<file path="config.mk">
export PLATFORM = asap7
export DESIGN_NAME = prog_loader
export DESIGN_NICKNAME = d
export VERILOG_FILES = /design/src/rtl/prog_loader.sv
export SDC_FILE = /design/constraint.sdc
export NUM_CORES = 1
export LEC_CHECK = 0
export BUFFER_PORTS_ARGS = -buffer_cell BUFx2_ASAP7_75t_R
export CAP_MARGIN = 20
export CORE_MARGIN = 1
export CORE_UTILIZATION = 42
export CORNER = BC
export CTS_CLUSTER_DIAMETER = 50
export DETAILED_ROUTE_END_ITERATION = 8
export PLACE_DENSITY = 0.66
export SYNTH_ARGS = -nofsm -noshare
export SYNTH_HDL_FRONTEND = slang
export SYNTH_SLANG_ARGS = --single-unit
</file>
<file path="constraint.sdc">
# times in ps, capacitances in fF
create_clock -name clk -period 230 [get_ports clk]
set_input_delay 34.5 -clock clk [delete_from_list [all_inputs] [get_ports clk]]
set_output_delay 34.5 -clock clk [all_outputs]
set_load 2 [all_outputs]
</file>
<file path="src/rtl/prog_loader.sv">
// prog_loader: pin-driven byte loader that takes ownership of a 16x8 program
// RAM, writes one byte per wr_strobe rising edge and optionally reads it back.
// Ports:
//   clk, rst_n      clock, asynchronous active-low reset
//   prog_mode       async pin: request program mode (synchronized)
//   wr_strobe       async pin: one rising edge = one byte (synchronized)
//   auto_inc        1 = internal pointer supplies address, 0 = addr_in
//   addr_in/data_in address/data, sampled on a detected strobe edge
//   ram_rdata       RAM read data, one clk after ram_addr
//   ram_we/ram_addr/ram_wdata  RAM write port
//   cpu_halt        CPU clock-enable hold while the loader owns the RAM
//   busy/ack/err    status; err is a sticky readback mismatch
//   byte_count      bytes written this session, saturating at 16
module prog_loader #(
  parameter int unsigned SYNC_STAGES = 2,
  parameter int unsigned VERIFY_EN   = 1
) (
  input  logic       clk,
  input  logic       rst_n,
  input  logic       prog_mode,
  input  logic       wr_strobe,
  input  logic       auto_inc,
  input  logic [3:0] addr_in,
  input  logic [7:0] data_in,
  input  logic [7:0] ram_rdata,
  output logic       ram_we,
  output logic [3:0] ram_addr,
  output logic [7:0] ram_wdata,
  output logic       cpu_halt,
  output logic       busy,
  output logic       ack,
  output logic       err,
  output logic [4:0] byte_count
);

  localparam int unsigned AW = 4;
  localparam int unsigned CW = 5;
  localparam logic [CW-1:0] CNT_MAX = CW'(16);

  typedef enum logic [2:0] {
    S_IDLE,
    S_ARMED,
    S_WRITE,
    S_VERIFY,
    S_ACK
  } state_t;

  state_t state_q, state_d;

  logic [SYNC_STAGES-1:0] pm_sync_q, ws_sync_q;
  logic          pm_s, ws_s, ws_prev_q;
  logic          strobe_edge_c;
  logic [AW-1:0] ptr_q, ptr_d, addr_d;
  logic [7:0]    wdata_d;
  logic [CW-1:0] cnt_d;
  logic          err_d;
  logic          ainc_q, ainc_d;
  logic          vphase_q, vphase_d;

  assign pm_s          = pm_sync_q[SYNC_STAGES-1];
  assign ws_s          = ws_sync_q[SYNC_STAGES-1];
  assign strobe_edge_c = ws_s & ~ws_prev_q;

  // Pin synchronizers and strobe edge history
  always_ff @(posedge clk or negedge rst_n) begin
    if (!rst_n) begin
      pm_sync_q <= '0;
      ws_sync_q <= '0;
      ws_prev_q <= 1'b0;
    end else begin
      pm_sync_q <= {pm_sync_q[SYNC_STAGES-2:0], prog_mode};
      ws_sync_q <= {ws_sync_q[SYNC_STAGES-2:0], wr_strobe};
      ws_prev_q <= ws_s;
    end
  end

  // State register
  always_ff @(posedge clk or negedge rst_n) begin
    if (!rst_n) state_q <= S_IDLE;
    else        state_q <= state_d;
  end

  // Next state and datapath updates
  always_comb begin
    state_d  = state_q;
    addr_d   = ram_addr;
    wdata_d  = ram_wdata;
    ptr_d    = ptr_q;
    cnt_d    = byte_count;
    err_d    = err;
    ainc_d   = ainc_q;
    vphase_d = 1'b0;
    case (state_q)
      S_IDLE: begin
        if (pm_s) begin
          state_d = S_ARMED;
          ptr_d   = '0;
          cnt_d   = '0;
          err_d   = 1'b0;
        end
      end
      S_ARMED: begin
        // A strobe edge wins over a simultaneous prog_mode drop
        if (strobe_edge_c) begin
          addr_d  = auto_inc ? ptr_q : addr_in;
          wdata_d = data_in;
          ainc_d  = auto_inc;
          state_d = S_WRITE;
        end else if (!pm_s) begin
          state_d = S_IDLE;
        end
      end
      S_WRITE: begin
        if (ainc_q) ptr_d = ptr_q + AW'(1);
        if (byte_count != CNT_MAX) cnt_d = byte_count + CW'(1);
        state_d = (VERIFY_EN != 0) ? S_VERIFY : S_ACK;
      end
      S_VERIFY: begin
        // First cycle waits out the synchronous read latency
        if (!vphase_q) begin
          vphase_d = 1'b1;
        end else begin
          if (ram_rdata != ram_wdata) err_d = 1'b1;
          state_d = S_ACK;
        end
      end
      S_ACK: begin
        if (!ws_s) state_d = S_ARMED;
      end
      default: state_d = S_IDLE;
    endcase
  end

  // Datapath registers; status outputs are registered from the next state
  always_ff @(posedge clk or negedge rst_n) begin
    if (!rst_n) begin
      ram_addr   <= '0;
      ram_wdata  <= '0;
      ptr_q      <= '0;
      byte_count <= '0;
      err        <= 1'b0;
      ainc_q     <= 1'b0;
      vphase_q   <= 1'b0;
      ram_we     <= 1'b0;
      busy       <= 1'b0;
      ack        <= 1'b0;
      cpu_halt   <= 1'b0;
    end else begin
      ram_addr   <= addr_d;
      ram_wdata  <= wdata_d;
      ptr_q      <= ptr_d;
      byte_count <= cnt_d;
      err        <= err_d;
      ainc_q     <= ainc_d;
      vphase_q   <= vphase_d;
      ram_we     <= (state_d == S_WRITE);
      busy       <= (state_d == S_WRITE) || (state_d == S_VERIFY);
      ack        <= (state_d == S_ACK);
      cpu_halt   <= (state_d != S_IDLE);
    end
  end

endmodule

</file>
==> flow_summary.json, run 1 <==
{
  "grt_pass1_wl_um": 718,
  "synth_top_area_share_pct": 51.5,
  "dieWidth_um": 9.72,
  "status": "finished, final reports clean",
  "crit_fanout": 15,
  "antenna_left": 0,
  "cap_violations": 0,
  "core_area_um2": 58.0,
  "clock.fmax_mhz": 4980,
  "synth-warning-count": 1,
  "drtIter0Drc": 31,
  "swShare_pct": 36.0,
  "hold_path_class": "in2reg",
  "post-cts-setup-buffer-count": 0,
  "netlist_area_um2": 25.0,
  "start_kind": "flip-flop",
  "top_layer_used": "M5",
  "initial_utilization_pct": 43.2,
  "slowest_stage": "DFFASRHQNx1",
  "synthToLayoutAreaGrowth_pct": 27.0,
  "max_stage_delay_ps": 68,
  "worstMarginPinSlew_ps": 115,
  "fin_tns_setup_ps": 0,
  "fin_crit_ps": 201,
  "drt-vias-per-instance": 5.54,
  "synth.distinct_cells": 29,
  "clock_skew_ps": 2.78,
  "drive_gt1_share_pct": 41.0,
  "p_switching_mw": 0.358,
  "rsz0062_at_grt": "false",
  "crit_type": "reg2reg",
  "required_ps": 256,
  "synth_flop_cell": "DFFASRHQNx1",
  "powerDensity_nw_per_um2": 31300,
  "worstPathArrival_ps": 227,
  "grt_pass1_vias": 1601,
  "clk_latency_ps": 37,
  "htree_num_levels": 2,
  "dieHeight_um": 9.72,
  "cts_tree": "built",
  "rows": 28,
  "num_vias": 1690,
  "setup_viol": 0,
  "synthArstFlopShare_pct": 100,
  "slew_headroom_pct": 64.2,
  "syn-instance-count": 165,
  "syn_avg_cell_area_um2": 0.152,
  "route.m4.wl_um": 46,
  "hpwl_um": 327,
  "track_usage_pct": 5.90,
  "diodes": 0,
  "ios": 47,
  "cts_num_sinks": 34,
  "finalPower_mw": 0.995,
  "fin_crit_sh_pct": 87.4,
  "gp_congestion": 0.546,
  "synth.most_common_cell": "DFFASRHQNx1",
  "port_buffers": 46,
  "fillers": 337,
  "endpoint_kind": "flip-flop",
  "hold_violations": 0,
  "maxSlewViolCount": 0,
  "leakagePower_nw": 15.2,
  "clk_pin_slew_worst_paths_ps": 23,
  "grt_max_degree": 35,
  "multi_input_area_um2": 9.90,
  "routed_wl_um": 440,
  "ys_ff_latch": 34,
  "wl_m2_um": 183,
  "clk_path_buf_depth": 2,
  "clkPwrFrac_pct": 15.9,
  "cts_buffers": 5,
  "ir_worst_vdd_uv": 5070,
  "drt_first_pass_iters": 3,
  "fin_nets": 273,
  "layout.area.seq_um2": 12.9,
  "cts.root.buffer_cell": "BUFx2",
  "p_seq_share_pct": 38.1,
  "drc": 0,
  "grt.overflow.total": 0,
  "combinationalPowerShare_pct": 45.9,
  "yosysTopAreaCell": "DFFASRHQNx1",
  "die_area_um2": 94.5,
  "dr_wl_m3_um": 188,
  "internal-power_mw": 0.637,
  "ys_seq_area_share_pct": 51.5,
  "crit_chain": "INVx6 > OR5x2 > INVx3 > OA21x2",
  "routedWlPerCell_um": 1.44,
  "ys_top_cells_by_count": "34 x DFFASRHQNx1, 29 x INVx1, 15 x AO21x1",
  "synth_area_leaders": "DFFASRHQNx1 51%, XOR2x2 5.8%, AO21x1 5.2%"
}
what timing repair did:
item | 4_1_cts | 5_1_grt
gates resized for setup | 0 | 0
setup endpoints to repair | 0 | 0
endpoints found under the hold margin | 2 | 0
hold buffers | 2 | 0
cell families after synthesis:
kind of cell / Yosys count / synth area share, %
simple gates: 45 / 17.4
compound gates: 37 / 15.1
buf+inv: 37 / 8.79
flops: 34 / 51.5
xor+xnor: 11 / 7.05
other cells: 1 / 0.175
final timing paths:
check | slack [ps] | end | depth (start not counted) | start
setup / recovery | 29 | ram_addr[1]$_DFFE_PN0P_ | 4 | busy$_DFF_PN0_
hold / removal | 5 | pm_sync_q[0]$_DFF_PN0_ | 2 | prog_mode
setup reg to reg | 29 | ram_addr[1]$_DFFE_PN0P_ | 4 | busy$_DFF_PN0_
hold reg to reg | 30 | pm_sync_q[1]$_DFF_PN0_ | 1 | pm_sync_q[0]$_DFF_PN0_
max in group asynchronous | 193 | ram_wdata[5]$_DFFE_PN0P_ | 1 | rst_n
min in group asynchronous | 9 | ram_wdata[0]$_DFFE_PN0P_ | 1 | rst_n
critical path, delay by kind of cell, from the launching register on:
kind / cells / cell delay [ps]
buffers and inverters: 2 / 36
DFF: 1 / 68
and+or+nand+nor: 1 / 61
AOI/OAI and AO/OA: 1 / 21
power groups by stage:
stage | Clock, mW | Combinational, mW | Sequential (mW)
floorplan | 0 | 0.382 | 0.368
global placement | 0 | 0.457 | 0.386
detailed placement | 0 | 0.459 | 0.386
CTS | 0.160 | 0.461 | 0.380
global route | 0.167 | 0.477 | 0.386
finish | 0.158 | 0.457 | 0.379
registers in the layout, indices dropped and copies added (netlist names):
register and count:
ack 1, ainc_q 1, busy 1, byte_count 5, cpu_halt 1, err 1, pm_sync_q 2, ptr_q 4
ram_addr 4, ram_wdata 8, ram_we 1, state_q 1, vphase_q 1, ws_prev_q 1, ws_sync_q 2
placed cells by master (no fill, tap or decap), types with 2 or more instances in the layout:
master       synthesis  layout
OR3x1                5       5
XNOR2x2              2       2
AO21x1              15      15
XOR2x2               9       9
DFFASRHQNx1         34      34
OA21x2               8       8
OA211x2              2       2
NOR2x1               3       3
OAI21x1              4       4
INVx1               29      29
OR4x1                5       5
AND4x1               3       3
TIEHIx1              1      34
NAND2x1              9       9
AND2x4               4       4
OAI22x1              2       2
OR2x2                8       8
BUFx2                1      54
AND2x2               5       5
AO21x2               4       4
routing by layer:
layer,up-vias,GRT usage (%)
M1,660,-
M2,918,13.5
M3,87,9.97
M4,25,3.16
M5,0,2.59
M6,0,0
M7,-,0
per-stage QoR:
step / worst slack (ps) / std cells / instance area (um2) / utilization [%] / hold WS, ps
final: 29.0 / 305 / 31.8 / 54.9 / 5.39
after global routing: 23.9 / 305 / 31.8 / 54.9 / 2.60
after CTS: 27.2 / 305 / 31.8 / 54.9 / 4.37
after detailed placement: 30.9 / 295 / 30.8 / 53.1 / 31.6
after floorplan: 60.5 / 198 / 26.5 / - / 17.6
after global placement: 31.8 / 295 / 30.8 / 53.1 / 31.0
final cells by class:
type,instances,area share (%)
clock buffer,8,2.66
inverter,32,4.86
multi-input combinational,93,31.1
sequential,34,40.5
tap,56,5.14
tie,34,4.68
timing repair buffer,48,11.0
Note: power is estimated with default switching activity, not from simulation.
==> inputs of run 2 (changes only) <==
Settings changed: ABC_AREA set to 1, PLACE_DENSITY 0.66 to 0.65.
==> run 2 against run 1 <==
  * Total power rose by 10%
  * Combinational power rose by 18%
  * Utilization grew 0.32 points
  * Flip-flop and latch count unchanged
  * Maximum frequency hardly changed
  * Sequential power rose by 5%
  * Setup slack worse by 0.091 ps
  * Area after synthesis increased by 11%
  * Count of clock-buffer cells in the layout unchanged
  * First-iteration DRC count stayed put
  * Critical path depth up 2
  * Via count grew 5.3%
  * Critical path type unchanged
  * Critical endpoint is now ram_addr[0]$_DFFE_PN0P_
  * Highest routed layer unchanged
==> flow_summary.json, run 2 <==
{
  "status": "finished, final reports clean",
  "num_vias": 1779,
  "powerDensity_nw_per_um2": 31500,
  "crit_type": "reg2reg",
  "grt_max_degree": 35,
  "fin_crit_sh_pct": 87.4,
  "gp_congestion": 0.493,
  "fin_crit_ps": 201,
  "yosysTopAreaCell": "DFFASRHQNx1",
  "largest_registers": "ram_wdata (8), byte_count (5)",
  "cap_violations": 0,
  "clk_latency_ps": 38,
  "layout_commonest_cell": "BUFx2",
  "grt.busiest_layer": "M2",
  "ys_seq_area_share_pct": 46.5,
  "setup_viol": 0,
  "hold_violations": 0,
  "mostFrequentLayoutCells": "54 x BUFx2, 37 x INVx1, 34 x NOR2x1, 34 x DFFASRHQNx1, 34 x TIEHIx1",
  "use_m4_pct": 2.47,
  "regMostFlops": "ram_wdata",
  "endpoint_kind": "flip-flop",
  "clock_skew_ps": 3.52,
  "clock.fmax_mhz": 4970,
  "hpwl_um": 356,
  "start_kind": "flip-flop",
  "cts_resized": 0,
  "synth.most_common_cell": "INVx1",
  "netlist_area_um2": 27.7,
  "hold_path_class": "in2reg",
  "dieWidth_um": 10.1,
  "grt_pass1_wl_um": 783,
  "ys_ff_latch": 34,
  "track_usage_pct": 5.94,
  "syn-instance-count": 199,
  "synth_top_area_share_pct": 46.5,
  "rsz0062_at_grt": "false",
  "synthToLayoutAreaGrowth_pct": 25.5,
  "cts_num_sinks": 34,
  "grt_use_m3_pct": 11.3,
  "htree_num_levels": 2,
  "largest_reg_flops": 8,
  "cts.root.buffer_cell": "BUFx2",
  "initial_utilization_pct": 44.0,
  "port_buffers": 46,
  "cts_tree": "built",
  "antenna_left": 0,
  "fin_ws_ps": 28.9,
  "routed_wl_um": 447,
  "synthArstFlopShare_pct": 100,
  "rows": 29,
  "maxSlewViolCount": 0,
  "leakagePower_nw": 16.0,
  "drc": 0,
  "drt-vias-per-instance": 5.17,
  "worstMarginPinSlew_ps": 113,
  "synth_flop_cell": "DFFASRHQNx1",
  "worstPathArrival_ps": 236,
  "crit_fanout": 16,
  "drtIter0Drc": 31,
  "synth.distinct_cells": 28,
  "synth-warning-count": 1,
  "grt_pass1_vias": 1840,
  "dieHeight_um": 10.1,
  "drt_first_pass_iters": 2,
  "routedWlPerCell_um": 1.30,
  "core_area_um2": 63.0,
  "clk_path_buf_depth": 2,
  "clk_pin_slew_worst_paths_ps": 24,
  "synth_area_leaders": "DFFASRHQNx1 47%, NOR2x1 11%, NAND2x1 7.9%",
  "ys_top_cells_by_count": "37 x INVx1, 34 x DFFASRHQNx1, 34 x NOR2x1",
  "grt.overflow.total": 0,
  "syn_avg_cell_area_um2": 0.139,
  "fin_nets": 310,
  "drive_gt1_share_pct": 29.7,
  "ios": 47,
  "dp_slack_ps": 34.2,
  "ir_worst_vdd_uv": 5340,
  "diodes": 0,
  "required_ps": 265,
  "die_area_um2": 102,
  "slew_headroom_pct": 64.8,
  "fin_tns_setup_ps": 0,
  "use_m2_pct": 13.0,
  "cts_buffers": 5
}
[run 2: stage by stage]
step / utilization [%] / hold slack [ps] / cell area [um2] / std cells / power, mW
after floorplan: - / 17.6 / 29.1 / 232 / 0.849
after global placement: 53.6 / 31.6 / 33.8 / 334 / 0.948
after detailed placement: 53.6 / 31.7 / 33.8 / 334 / 0.950
after CTS: 55.2 / 4.63 / 34.8 / 344 / 1.11
after global routing: 55.2 / 3.67 / 34.8 / 344 / 1.15
final: 55.2 / 6.10 / 34.8 / 344 / 1.10
[run 2: metal layers]
layer	wire length, um	up-vias
M2	178	932
M5	25	0
M7	0	-
M3	204	75
M1	-	740
M6	0	0
M4	40	32
[run 2: layout make-up]
cell class,instances,area (um2)
clock buffers,8,0.846
inverters,39,1.79
tie cells,34,1.49
multi-input cells,121,12.4
repair buffers,50,3.67
well taps,58,1.69
flip-flops and latches,34,12.9
fillers,389,28.2
[run 2: worst paths after layout]
kind                                   startpoint                         to  slack [ps]  cells after the start
hold reg to reg            pm_sync_q[0]$_DFF_PN0_     pm_sync_q[1]$_DFF_PN0_          32                      1
setup reg to reg                   busy$_DFF_PN0_    ram_addr[0]$_DFFE_PN0P_          29                      6
min in group asynchronous                   rst_n  byte_count[4]$_DFFE_PN0P_          12                      1
hold / removal                          wr_strobe     ws_sync_q[0]$_DFF_PN0_           6                      2
setup / recovery                   busy$_DFF_PN0_    ram_addr[0]$_DFFE_PN0P_          29                      6
max in group asynchronous                   rst_n    ram_addr[2]$_DFFE_PN0P_         192                      1
[run 2: cell families (layout without fill, tap and decap cells)]
logic type             count (synthesis)  in the layout  share of synthesized area (%)
flip-flops                            34             34                           46.5
AND/OR/NAND/NOR                       76             76                           26.2
AO/OA/AOI/OAI                         37             37                           13.8
other                                  1             34                          0.158
XOR/XNOR                               8              8                           4.63
buffers and inverters                 43             97                           8.63
[run 2: worst max-delay path, cell delays in order, from the launching register on]
cell	delay (ps)
DFFASRHQNx1	72
INVx6	10
OR3x2	30
NOR2x2	27
BUFx3	25
NOR2x1	8
AO21x2	19
[run 2: power by group]
part           switching (mW)  leakage, nW  internal, mW  total (mW)
clock                  0.0740        0.641        0.0834       0.157
sequential             0.0951         3.77         0.302       0.397
combinational           0.285         11.6         0.257       0.541
[run 2: what timing repair did]
action,in CTS,in global routing
setup endpoints to repair,0,0
setup buffers,0,0
hold endpoints to repair,2,0
hold buffers,2,0
==> inputs of run 3 (changes only) <==
Settings changed: CTS_BUF_LIST set to BUFx8_ASAP7_75t_R BUFx16f_ASAP7_75t_R.
==> run 3 against run 2 <==
  * Final cell count stayed put
  * Critical path type unchanged
  * Global-route usage rose by 0.064 points
  * Highest routed layer unchanged
  * Non-clock buffer count unchanged
  * Total power rose by 3.8%
  * Count of clock-buffer cells in the layout shrank 2
  * Sequential power about the same
  * Setup slack gained 2.4 ps
  * Critical path depth did not move
  * Utilization increased by 0.49 points
==> flow_summary.json, run 3 (synthesis gave the netlist of run 2 again) <==
{
  "dr_wl_m3_um": 204,
  "gp_congestion": 0.493,
  "ios": 47,
  "die_area_um2": 102,
  "post-cts-setup-buffer-count": 0,
  "diodes": 0,
  "cts_buffers": 5,
  "largest_registers": "ram_wdata (8), byte_count (5)",
  "cts_tree": "built",
  "port_buffers": 46,
  "route.m4.wl_um": 38,
  "clk_latency_ps": 35,
  "grt.overflow.total": 0,
  "num_vias": 1768,
  "fin_crit_sh_pct": 86.4,
  "max_stage_delay_ps": 70,
  "cts_num_sinks": 34,
  "track_usage_pct": 6.00,
  "status": "finished, final reports clean",
  "worstPathArrival_ps": 231,
  "regMostFlops": "ram_wdata",
  "grt_pass1_vias": 1837,
  "worst-path-buf-inv": 2,
  "drive_gt1_share_pct": 29.4,
  "drt-vias-per-instance": 5.14,
  "powerDensity_nw_per_um2": 32400,
  "clock.fmax_mhz": 5030,
  "start_kind": "flip-flop",
  "hold_violations": 0,
  "dp_slack_ps": 34.2,
  "wl_m2_um": 177,
  "rows": 29,
  "fin_ws_ps": 31.3,
  "regToRegStartpoint": "busy$_DFF_PN0_",
  "crit_fanout": 16,
  "dieWidth_um": 10.1,
  "drtIter0Drc": 38,
  "largest_reg_flops": 8,
  "finalNonFillerCells": 344,
  "min_from": "wr_strobe",
  "worstMarginPinSlew_ps": 114,
  "ir_worst_vdd_uv": 7670,
  "clk_path_buf_depth": 2,
  "antenna_left": 0,
  "crit_type": "reg2reg",
  "routed_wl_um": 447,
  "fin_crit_ps": 199,
  "endpoint_kind": "flip-flop",
  "clock_skew_ps": 1.35,
  "dp.cells": 334,
  "rsz0062_at_grt": "false",
  "cap_violations": 0,
  "utilization_pct": 55.7,
  "setup_viol": 0,
  "synthToLayoutAreaGrowth_pct": 26.6,
  "fin_tns_setup_ps": 0,
  "grt_pass1_wl_um": 787,
  "layout_commonest_cell": "BUFx2",
  "hold_path_class": "in2reg",
  "initial_utilization_pct": 44.0,
  "crit_chain": "INVx6 > OR3x2 > NOR2x2 > BUFx3 > NOR2x1 > AO21x2",
  "leakagePower_nw": 16.4,
  "hpwl_um": 356,
  "dieHeight_um": 10.1,
  "required_ps": 262,
  "core_area_um2": 63.0,
  "maxSlewViolCount": 0,
  "mostFrequentLayoutCells": "48 x BUFx2, 38 x INVx1, 34 x NOR2x1, 34 x DFFASRHQNx1, 34 x TIEHIx1",
  "clk_pin_slew_worst_paths_ps": 11,
  "htree_num_levels": 2,
  "drc": 0,
  "slew_headroom_pct": 64.5,
  "crit_family": "flip-flops",
  "cts.root.buffer_cell": "BUFx8",
  "routedWlPerCell_um": 1.30,
  "drt_first_pass_iters": 2,
  "grt_max_degree": 35,
  "slowest_stage": "DFFASRHQNx1",
  "fin_nets": 310,
  "crit_start": "busy$_DFF_PN0_"
}
run 3: cell types whose count changed in the layout (fill, tap and decap cells not counted), sizes merged:
| cell | previous run | this run |
|---|---|---|
| BUF | 58 | 56 |
| INV | 39 | 41 |
run 3: per-layer routing:
metal / share of wire (%) / global-route usage [%] / vias to the layer above
M7: 0 / 0 / -
M6: 0 / 0 / 0
M5: 6.0 / 2.83 / 0
M4: 8.5 / 2.35 / 31
M3: 46 / 11.4 / 68
M2: 40 / 12.9 / 929
M1: - / - / 740
run 3: power by group:
part           internal (mW)  switching (mW)
Combinational          0.257           0.285
Clock                  0.120          0.0769
Sequential             0.304          0.0953
Total                  0.680           0.457
run 3: final timing paths:
kind / end / slack [ps] / cells after the start
min in group asynchronous: byte_count[4]$_DFFE_PN0P_ / 17 / 1
max in group asynchronous: ram_addr[2]$_DFFE_PN0P_ / 188 / 1
worst min-delay path: ws_sync_q[0]$_DFF_PN0_ / 10 / 2
worst max-delay path: ram_addr[0]$_DFFE_PN0P_ / 31 / 6
worst max register to register: ram_addr[0]$_DFFE_PN0P_ / 31 / 6
worst min register to register: pm_sync_q[1]$_DFF_PN0_ / 32 / 1
run 3: timing repair:
item,in CTS,in global routing
hold buffers,2,0
gates resized for setup,0,0
hold endpoints to repair,2,0
run 3: layout make-up:
type | instances | area, um2
fill | 388 | 27.9
sequential | 34 | 12.9
multi-input combinational | 121 | 12.4
timing repair buffer | 50 | 3.67
inverter | 39 | 1.79
tap | 58 | 1.69
tie | 34 | 1.49
clock buffer | 6 | 1.05
clock inverter | 2 | 0.102
run 3: stage by stage:
stage | cell area [um2] | hold WS (ps) | power [mW]
2_1_floorplan | 29.1 | 17.6 | 0.849
3_3_place_gp | 33.8 | 31.6 | 0.948
3_5_place_dp | 33.8 | 31.7 | 0.950
4_1_cts | 35.1 | 9.10 | 1.15
5_1_grt | 35.1 | 8.89 | 1.19
6_report | 35.1 | 9.79 | 1.14
run 3: worst reg2reg max path: stages (launching register included):
cell and delay [ps]:
DFFASRHQNx1 70, INVx6 11, OR3x2 30, NOR2x2 27, BUFx3 30, NOR2x1 9
AO21x2 19
